## src/rtl/swap_sched_pkg.sv

```systemverilog
// swap_sched_pkg: state encoding and default geometry shared by swap_sched and its arbiter
package swap_sched_pkg;
    localparam int DEF_NREQ  = 2;
    localparam int DEF_DW    = 8;
    localparam int DEF_DEPTH = 4;
    localparam int DEF_AW    = 2;

    typedef logic [1:0] state_t;
    localparam state_t S_IDLE   = 2'd0;
    localparam state_t S_LATCH  = 2'd1;
    localparam state_t S_COMMIT = 2'd2;

    // requester id width, never narrower than one bit
    function automatic int id_width(input int n);
        return (n > 1) ? $clog2(n) : 1;
    endfunction
endpackage

```

## src/rtl/swap_sched_rr_arbiter.sv

```systemverilog
// rr_arbiter: round-robin one-hot grant over NREQ requests, pointer advances past each winner
module rr_arbiter
    import swap_sched_pkg::*;
#(
    parameter int NREQ = DEF_NREQ,
    parameter int IW   = id_width(NREQ)
) (
    input  logic            clk,
    input  logic            rst_n,
    input  logic [NREQ-1:0] req,
    input  logic            en,
    output logic [NREQ-1:0] gnt,
    output logic [IW-1:0]   id
);
    logic [IW-1:0] ptr;
    logic [IW-1:0] j;

    // scan from the farthest slot back toward ptr so the nearest request overwrites the rest
    always_comb begin
        gnt = '0;
        id  = '0;
        j   = '0;
        for (int k = NREQ - 1; k >= 0; k--) begin
            j = IW'((int'(ptr) + k) % NREQ);
            if (req[j]) begin
                gnt    = '0;
                gnt[j] = 1'b1;
                id     = j;
            end
        end
    end

    always_ff @(posedge clk or negedge rst_n) begin
        if (!rst_n)
            ptr <= '0;
        else if (en && |req)
            ptr <= (int'(id) == NREQ - 1) ? '0 : id + 1'b1;
    end
endmodule

```

## src/rtl/swap_sched.sv

```systemverilog
// swap_sched: register file with arbitrated two-entry swap requests plus a config write port
module swap_sched
    import swap_sched_pkg::*;
#(
    parameter int NREQ  = DEF_NREQ,
    parameter int DW    = DEF_DW,
    parameter int DEPTH = DEF_DEPTH,
    parameter int AW    = DEF_AW,
    localparam int IW   = id_width(NREQ)
) (
    input  logic               clk,
    input  logic               rst_n,
    input  logic [NREQ-1:0]    req_valid,
    input  logic [NREQ*AW-1:0] req_idx_a,
    input  logic [NREQ*AW-1:0] req_idx_b,
    output logic [NREQ-1:0]    req_ready,
    output logic               done,
    output logic [IW-1:0]      done_id,
    output logic               busy,
    input  logic               cfg_we,
    input  logic [AW-1:0]      cfg_addr,
    input  logic [DW-1:0]      cfg_wdata,
    output logic               cfg_ready,
    input  logic [AW-1:0]      rd_addr,
    output logic [DW-1:0]      rd_data
);
    state_t          state, state_nxt;
    logic [DW-1:0]   rf [DEPTH];
    logic [DW-1:0]   tmp_a, tmp_b;
    logic [AW-1:0]   idx_a, idx_b, sel_a, sel_b;
    logic [IW-1:0]   id_q, gnt_id;
    logic [NREQ-1:0] gnt;
    logic            arb_en, take, in_range;

    function automatic logic ok(input logic [AW-1:0] i);
        return int'(i) < DEPTH;
    endfunction

    function automatic logic [DW-1:0] rd(input logic [AW-1:0] i);
        return ok(i) ? rf[i] : '0;
    endfunction

    rr_arbiter #(.NREQ(NREQ), .IW(IW)) u_arb (
        .clk   (clk),
        .rst_n (rst_n),
        .req   (req_valid),
        .en    (arb_en),
        .gnt   (gnt),
        .id    (gnt_id)
    );

    always_ff @(posedge clk or negedge rst_n) begin
        if (!rst_n)
            state <= S_IDLE;
        else
            state <= state_nxt;
    end

    always_comb begin
        state_nxt = (state == S_IDLE)  ? (take ? S_LATCH : S_IDLE) :
                    (state == S_LATCH) ? S_COMMIT : S_IDLE;
    end

    // a config write in IDLE blocks the grant for that cycle
    always_comb begin
        busy      = state != S_IDLE;
        cfg_ready = state == S_IDLE;
        arb_en    = cfg_ready && !cfg_we;
        take      = arb_en && |req_valid;
        req_ready = arb_en ? gnt : '0;
    end

    assign sel_a   = req_idx_a[gnt_id*AW +: AW];
    assign sel_b   = req_idx_b[gnt_id*AW +: AW];
    assign rd_data = rd(rd_addr);

    // out-of-range swaps still run the sequence and pulse done, but leave rf untouched
    always_ff @(posedge clk or negedge rst_n) begin
        if (!rst_n) begin
            for (int i = 0; i < DEPTH; i++)
                rf[i] <= '0;
            tmp_a    <= '0;
            tmp_b    <= '0;
            idx_a    <= '0;
            idx_b    <= '0;
            id_q     <= '0;
            in_range <= 1'b0;
            done     <= 1'b0;
            done_id  <= '0;
        end else begin
            done <= 1'b0;
            if (state == S_IDLE && cfg_we && ok(cfg_addr))
                rf[cfg_addr] <= cfg_wdata;
            if (take) begin
                id_q     <= gnt_id;
                idx_a    <= sel_a;
                idx_b    <= sel_b;
                in_range <= ok(sel_a) && ok(sel_b);
            end
            if (state == S_LATCH) begin
                tmp_a <= rd(idx_a);
                tmp_b <= rd(idx_b);
            end
            if (state == S_COMMIT) begin
                if (in_range) begin
                    rf[idx_a] <= tmp_b;
                    rf[idx_b] <= tmp_a;
                end
                done    <= 1'b1;
                done_id <= id_q;
            end
        end
    end
endmodule

```

## config.mk

```make
export PLATFORM = ihp-sg13g2
export DESIGN_NAME = swap_sched
export DESIGN_NICKNAME = d
export VERILOG_FILES = /design/src/rtl/swap_sched_pkg.sv /design/src/rtl/swap_sched_rr_arbiter.sv /design/src/rtl/swap_sched.sv
export SDC_FILE = /design/constraint.sdc
export NUM_CORES = 1
export LEC_CHECK = 0
export BUFFER_PORTS_ARGS = -buffer_cell sg13g2_buf_4
export CAP_MARGIN = 0
export CELL_PAD_IN_SITES_DETAIL_PLACEMENT = 1
export CELL_PAD_IN_SITES_GLOBAL_PLACEMENT = 1
export CORE_ASPECT_RATIO = 1.75
export CORE_MARGIN = 20
export CORE_UTILIZATION = 50
export CTS_CLUSTER_SIZE = 7
export DETAILED_ROUTE_END_ITERATION = 10
export HOLD_SLACK_MARGIN = 0.1
export PLACE_DENSITY = 0.92
export SLEW_MARGIN = 10
export SYNTH_ARGS = -nofsm -noshare
export SYNTH_HDL_FRONTEND = slang
export SYNTH_HIERARCHICAL = 1
export SYNTH_SLANG_ARGS = --single-unit
```

## constraint.sdc

```tcl
create_clock -name clk -period 1.1 [get_ports clk]
set_input_delay 0.22 -clock clk [delete_from_list [all_inputs] [get_ports clk]]
set_output_delay 0.22 -clock clk [all_outputs]
set_load 0.02 [all_outputs]
```

==> reports/summary.txt, run 1 <==
post-layout min period = 1.13 ns
# rows = 40
Power Density = 1370 nW/µm²
Setup TNS = -0.0489 ns
clock tree buffer depth = 2
highest clock rate = 0.888 GHz
Avg Vias per Cell = 7.64
crit share post-route = 1.02
most frequent cells in the layout = dfrbpq_1 (54), buf_4 (46), mux2_1 (42)
root cell of the clock tree = buf_8
Worst R2R Path Depth = 7
Sw Share = 0.264
initial DRC count = 208
total track usage = 0.0935
outcome = finished, violations left
largest net degree at the start of global routing = 17
CTS H-tree depth = 4
max-slew violations = 0
register area share after synthesis = 0.412
power consumption = 11.5 mW
max_cap viols = 0
vias in the first global route = 3,328
RSZ-0062 raised after global routing = true
WS Path Type = flip-flop to output pin
Area Overhead vs Synth = 19.6%
GRT Residual Overflow = 0
vias = 3,209
share of cells above drive strength 1 = 0.298
cts hold-fix bufs = 0
Yosys warnings = 4
Final Hold Vio Count = 0
crit start category = flip-flop
Reg power frac = 0.438
Lkg Pwr = 354 nW
Worst-Margin Slew = 0.254 ns
Logic pwr share = 0.300
Final GP Congestion = 0.541
Worst R2R Setup Slack = 0 ns
wirelength, routed = 16,800 µm
Main synth FF type = dfrbpq_1
fillers = 784
worst-path fanout max = 3
final worst setup slack = -0.0262 ns
uppermost layer routed = Metal5
commonest non-fill, non-tap cell in the layout = dfrbpq_1
Worst Setup EP = req_ready[1]
CP Capture Type = output pin
Crit Reg-Reg Endpoint = rf[27]
Synth Net Count = 363
Metal2 wire length = 8940 µm
arrival time at the worst endpoint = 0.91 ns
Worst-path clk slew = 0.03 ns
FF-to-FF Start = state[1]
Crit path max-delay family = simple AND/OR/NAND/NOR gates
clock latency on the worst-skew pair = 0.29 ns
Core ar. = 13,500 µm²
DP HPWL = 12,100 µm
DRC = 0
Post-Layout Inst Area = 8380 µm²
Mapped Area = 7010 µm²
Synth Instances = 338
Setup crit start = state[1]
count of input and output buffers = 38
max_slew headroom = 0.899
number of synthesized register bits = 59
min-delay worst type = primary input to flip-flop
failing checks = fanout limit, setup timing
initial antenna violation count = 0
crit-path cells = or2_2, nor2_2, and2_2, buf_8
first-pass GRT wire length = 25,200 µm
die height = 197 µm
wire per inst = 40.1 µm
die area = 25,500 µm²
Switching Power = 3.02 mW
Critical Path RT = 0.88 ns
Layout Nets = 442
peak supply drop = 0.00967 V
max-fanout violation count = 1
mean area per synthesized cell = 20.7 µm²
Tapcells = 0
Setup violations, final = 4
Clock Power Share = 0.262
CP peak stage delay = 0.18 ns
Crit. path cell count = 4
antenna viol nets, final = 0
Num CTS Buffers = 17
Metal4 WL = 1350 µm
Initial Utilization = 0.519
Ports = 39
CTS Sinks = 59
CP bufs+invs = 1
Die X-Extent = 130 µm
Antenna Cells = 0
Slowest-stage cell, CP = dfrbpq_2
first drt pass iteration count = 4
internal power = 8.44 mW
CTS tree = built
Netlist cell types = 29
Clock Skew = 0.00766 ns
Post-DP Area = 7470 µm²
Metal3 Routed Length = 6500 µm
tightest hold or removal path, delay by kind of cell:
family	cells	cell delay (ns)
compound gates	1	0.07
buf+inv	1	0.06
simple gates	1	0.03
synthesized netlist by cell type (all sizes together) (10+ instances only):
master / instances / area share
nand2b: 22 / 0.030
o21ai: 17 / 0.022
and2: 14 / 0.018
a22oi: 24 / 0.037
nor2: 18 / 0.022
nor2b: 12 / 0.016
buf: 36 / 0.097
mux4: 24 / 0.13
dfrbpq: 59 / 0.41
a21oi: 36 / 0.056
mux2: 42 / 0.11
nand2: 10 / 0.011
stage by stage:
stage | instances | hold WS (ns) | util | worst slack (ns)
after floorplan | 338 | 0.262 | - | 0.159
after global placement | 391 | 0.274 | 0.553 | 0.0621
after detailed placement | 391 | 0.279 | 0.553 | 0.0378
after CTS | 418 | 0.125 | 0.615 | -0.0504
after global routing | 420 | 0.119 | 0.621 | -0.0728
final | 420 | 0.137 | 0.621 | -0.0262
power groups by stage:
| stage | logic, mW | registers (mW) | clock network (mW) |
|---|---|---|---|
| 3_5_place_dp | 3.33 | 4.99 | 0 |
| 2_1_floorplan | 2.66 | 4.69 | 0 |
| 4_1_cts | 3.41 | 4.99 | 3.03 |
| 3_3_place_gp | 3.19 | 4.92 | 0 |
| 5_1_grt | 3.67 | 5.12 | 3.12 |
| 6_report | 3.44 | 5.03 | 3.00 |
how the worst min path moves through the flow:
stage / from / to / slack (ns) / depth (start not counted)
after floorplan: state[0] / done / 0.26 / 1
final: req_valid[0] / u_arb/ptr / 0.14 / 3
after global routing: cfg_wdata[4] / rf[4] / 0.12 / 3
after global placement: in_range / in_range / 0.27 / 1
after detailed placement: in_range / in_range / 0.28 / 1
after CTS: cfg_wdata[4] / rf[4] / 0.13 / 3
layout make-up:
cell class	count	area, µm²	area share
clock buffers	17	749	0.0894
repair buffers	96	1250	0.149
multi-input cells	239	3420	0.408
flip-flops and latches	59	2900	0.346
inverters	4	34.5	0.00411
clock inverters	5	27.2	0.00325
what timing repair did:
| action | 4_1_cts | 5_1_grt |
|---|---|---|
| setup buffers | 5 | 2 |
| resized for setup | 7 | 13 |
| pin swaps | 4 | 7 |
| setup endpoints to repair | 2 | 37 |
per-layer routing:
layer / track usage / up-vias
Metal1: - / 1485
Metal2: 0.250 / 1556
Metal4: 0.00468 / 4
Metal3: 0.131 / 164
Metal5: 0 / -
flip-flops by register name (all words and copies together), names as in the netlist, 2 cells and up:
| register | cells |
|---|---|
| idx_a | 2 |
| idx_b | 2 |
| rf | 32 |
| state | 2 |
| tmp_a | 8 |
| tmp_b | 8 |
cells by family (layout without fill, tap and decap cells):
kind of cell,count (synthesis),in the layout,share of synthesized area
buf+inv,40,122,0.102
flops,59,59,0.412
compound gates,87,87,0.135
mux,66,66,0.239
simple gates,86,86,0.111
(Power assumes the default switching activity.)
==> run 2: changes to the inputs <==
Settings changed: ABC_CLOCK_PERIOD_IN_PS set to 1340, CORE_UTILIZATION 50 to 54, PLACE_DENSITY 0.92 to 0.95.
Clock period 1.1 ns to 1.34 ns, I/O delays scaled along.
==> reports/summary.txt, run 2 (synthesis gave the netlist of run 1 again) <==
outcome = finished, violations left
failing checks = fanout limit
# rows = 39
fillers = 756
post-layout min period = 1.29 ns
crit share post-route = 0.964
DRC = 0
CTS H-tree depth = 4
Num CTS Buffers = 17
CP peak stage delay = 0.20 ns
largest net degree at the start of global routing = 17
pre-CTS WS = 0.155 ns
crit start category = flip-flop
CTS tree = built
initial antenna violation count = 0
most frequent cells in the layout = dfrbpq_1 (59), buf_1 (44), mux2_1 (42)
vias = 3,179
worst-path fanout max = 5
CTS Sinks = 59
Final Hold Slack = 0.171 ns
DP HPWL = 11,900 µm
antenna viol nets, final = 0
arrival time at the worst endpoint = 1.02 ns
crit-path cells = or2_2, nor2_2, and2_1, buf_4
Worst R2R Path Depth = 6
Die X-Extent = 126 µm
WS Path Type = flip-flop to output pin
Critical Path RT = 1.07 ns
Worst-path clk slew = 0.03 ns
clock tree buffer depth = 2
first-pass GRT wire length = 25,200 µm
highest clock rate = 0.774 GHz
count of input and output buffers = 38
Post-DP Area = 7250 µm²
Initial Utilization = 0.553
max-fanout violation count = 1
Power Density = 1150 nW/µm²
GRT Residual Overflow = 0
Ports = 39
max_cap viols = 0
commonest non-fill, non-tap cell in the layout = dfrbpq_1
share of cells above drive strength 1 = 0.211
Avg Vias per Cell = 7.72
root cell of the clock tree = buf_8
first drt pass iteration count = 4
Setup TNS = 0 ns
Final Hold Vio Count = 0
wire per inst = 40.5 µm
die area = 24,100 µm²
Lkg Pwr = 315 nW
cts hold-fix bufs = 0
Worst-Margin Slew = 0.470 ns
Layout Nets = 434
Area Overhead vs Synth = 14.8%
final worst setup slack = 0.0479 ns
die height = 191 µm
vias in the first global route = 3,201
max_slew headroom = 0.813
Clock Skew = 0.00431 ns
Final GP Congestion = 0.542
max reg flops = 32
Core ar. = 12,700 µm²
initial DRC count = 224
wirelength, routed = 16,700 µm
Setup violations, final = 0
Slowest-stage cell, CP = dfrbpq_1
max-slew violations = 0
clock latency on the worst-skew pair = 0.29 ns
peak supply drop = 0.0148 V
Post-Layout Inst Area = 8040 µm²
Largest Register = rf
Antenna Cells = 0
Regs by FF count = rf x32, tmp_a x8, tmp_b x8
min-delay worst type = primary input to async pin
Tapcells = 0
CP Capture Type = output pin
total track usage = 0.0993
[run 2: cell count changes in the layout (fill, tap and decap cells not counted), moves of 2 or more]
cell / change
and2_1: +2
and2_2: -2
buf_1: +20
buf_2: -10
buf_4: -6
buf_8: -12
dfrbpq_1: +5
dfrbpq_2: -5
nor2_1: +2
nor2_2: -2
[run 2: worst paths after layout]
check	from	endpoint	slack (ns)
worst max register to register	idx_b[0]	rf[26]	0.14
worst min-delay path	rst_n	rf[10]	0.17
max in group asynchronous	rst_n	rf[29]	0.65
min in group clk	req_valid[0]	u_arb/ptr	0.19
worst max-delay path	state[0]	req_ready[1]	0.05
worst min register to register	in_range	in_range	0.28
[run 2: per-stage QoR]
stage                     power [mW]  utilization  std cells
after floorplan                 6.04            -        338
after global placement          6.53        0.572        388
after detailed placement        6.67        0.572        388
after CTS                       9.24        0.634        410
after global routing            9.59        0.635        412
final                           9.24        0.635        412
[run 2: what timing repair did]
item                                    CTS  global route
endpoints found under the setup margin    0             2
setup buffers                             0             2
resized for setup                         0             1
[run 2: layer usage]
metal,vias up,GRT usage,part of all wire,wire length (µm)
Metal1,1459,-,-,-
Metal2,1534,0.285,0.51,8580
Metal3,186,0.130,0.38,6420
Metal4,0,0.00216,0.10,1680
Metal5,-,0,0,0
[run 2: layout make-up]
class	count	area, µm²	area share
flip-flops and latches	59	2890	0.359
repair buffers	88	936	0.116
clock buffers	17	749	0.0932
inverters	4	34.5	0.00429
multi-input cells	239	3410	0.423
clock inverters	5	27.2	0.00338
[run 2: critical path, delay by kind of cell, from the launching register on]
kind / cells / cell delay (ns)
AND/OR/NAND/NOR: 3 / 0.42
flip-flops: 1 / 0.20
buffers and inverters: 1 / 0.11
[run 2: power breakdown]
| part | internal (mW) | switching [mW] |
|---|---|---|
| Clock | 1.79 | 0.677 |
| Combinational | 1.52 | 1.12 |
| Sequential | 3.48 | 0.644 |
==> run 3: changes to the inputs <==
Settings changed: CTS_BUF_LIST set to sg13g2_buf_16.
==> reports/summary.txt, run 3 (synthesis gave the netlist of run 1 again) <==
crit-path cells = or2_1, nor2_2, and2_1, buf_4
Die X-Extent = 126 µm
post-layout min period = 1.23 ns
max_cap viols = 0
DRC = 0
initial DRC count = 277
# rows = 39
initial antenna violation count = 0
CP peak stage delay = 0.20 ns
Worst-Margin Slew = 0.466 ns
Lkg Pwr = 316 nW
antenna viol nets, final = 0
DP HPWL = 11,900 µm
Antenna Cells = 0
fillers = 749
die area = 24,100 µm²
first-pass GRT wire length = 25,200 µm
Critical Path RT = 1.07 ns
Regs by FF count = rf x32, tmp_a x8, tmp_b x8
count of input and output buffers = 38
crit start category = flip-flop
RSZ-0062 raised after global routing = false
Slowest-stage cell, CP = dfrbpq_1
first drt pass iteration count = 4
Reg area = 2890 µm²
Post-DP Area = 7250 µm²
clock tree buffer depth = 2
peak supply drop = 0.00701 V
placed cell count = 388
CTS tree = built
Area Overhead vs Synth = 14.8%
Final Hold Vio Count = 0
crit share post-route = 0.919
Tapcells = 0
wire per inst = 40.4 µm
worst-path fanout max = 5
Num CTS Buffers = 17
CTS resizes = 0
commonest non-fill, non-tap cell in the layout = dfrbpq_1
share of cells above drive strength 1 = 0.210
arrival time at the worst endpoint = 0.96 ns
largest net degree at the start of global routing = 17
Post-Layout Inst Area = 8050 µm²
outcome = finished, violations left
multi-input logic area = 3400 µm²
Layout Nets = 432
Setup TNS = 0 ns
max-fanout violation count = 1
Final Non-Filler Cells = 410
Ports = 39
vias in the first global route = 3,216
root cell of the clock tree = buf_16
Worst R2R Setup Slack = 0.16 ns
highest clock rate = 0.812 GHz
Setup violations, final = 0
min-delay worst type = primary input to async pin
WS Path Type = flip-flop to output pin
clock latency on the worst-skew pair = 0.21 ns
Core ar. = 12,700 µm²
vias = 3,180
die height = 191 µm
Clock Skew = 0.00925 ns
CP Capture Type = output pin
Avg Vias per Cell = 7.76
max reg flops = 32
Largest Register = rf
Worst-path clk slew = 0.02 ns
cts hold-fix bufs = 0
Final GP Congestion = 0.542
most frequent cells in the layout = dfrbpq_1 (59), mux2_1 (42), buf_1 (42)
wirelength, routed = 16,600 µm
max-slew violations = 0
max_slew headroom = 0.814
failing checks = fanout limit
CTS Sinks = 59
Initial Utilization = 0.553
total track usage = 0.0989
CTS H-tree depth = 4
post-CTS setup repair buffer count = 0
Power Density = 1150 nW/µm²
GRT Residual Overflow = 0
## run 3: cell count changes in the layout (fill, tap and decap cells not counted)
cell and delta:
or2_1 +1, buf_16 +1, buf_1 -2, buf_8 -1, or2_2 -1
## run 3: layer usage
layer | vias to the layer above | track usage | wire length (µm)
Metal1 | 1466 | - | -
Metal2 | 1530 | 0.277 | 8510
Metal3 | 181 | 0.129 | 6390
Metal4 | 3 | 0.00902 | 1630
Metal5 | - | 0 | 35
## run 3: worst max-delay path, delay by kind of cell, from the launching register on
kind          cells  cell delay [ns]
simple gates      3             0.46
buf+inv           1             0.11
flops             1             0.20
## run 3: power by group
| group | total (mW) | switching, mW | internal (mW) |
|---|---|---|---|
| registers | 4.12 | 0.643 | 3.48 |
| clock network | 2.51 | 0.674 | 1.84 |
| logic | 2.63 | 1.12 | 1.52 |
## run 3: worst paths after layout
check,startpoint,to,depth (start not counted)
min in group clk,req_valid[0],u_arb/ptr,3
max,state[0],req_ready[1],4
max in group asynchronous,rst_n,rf[29],3
max reg2reg,idx_b[0],rf[30],6
min reg2reg,in_range,in_range,1
min,rst_n,rf[10],1
## run 3: layout make-up
class / instances / area share
clock inverter: 5 / 0.00338
sequential: 59 / 0.359
multi-input combinational: 239 / 0.423
timing repair buffer: 86 / 0.115
inverter: 4 / 0.00428
clock buffer: 17 / 0.0958
## run 3: through the flow
step                      power, mW  hold WS, ns   util  worst slack [ns]
after global routing           9.63        0.214  0.635            0.0589
after floorplan                6.04        0.262      -             0.303
after detailed placement       6.67        0.278  0.572             0.155
after CTS                      9.30        0.237  0.635             0.102
final                          9.27        0.250  0.635             0.108
after global placement         6.53        0.273  0.572             0.216
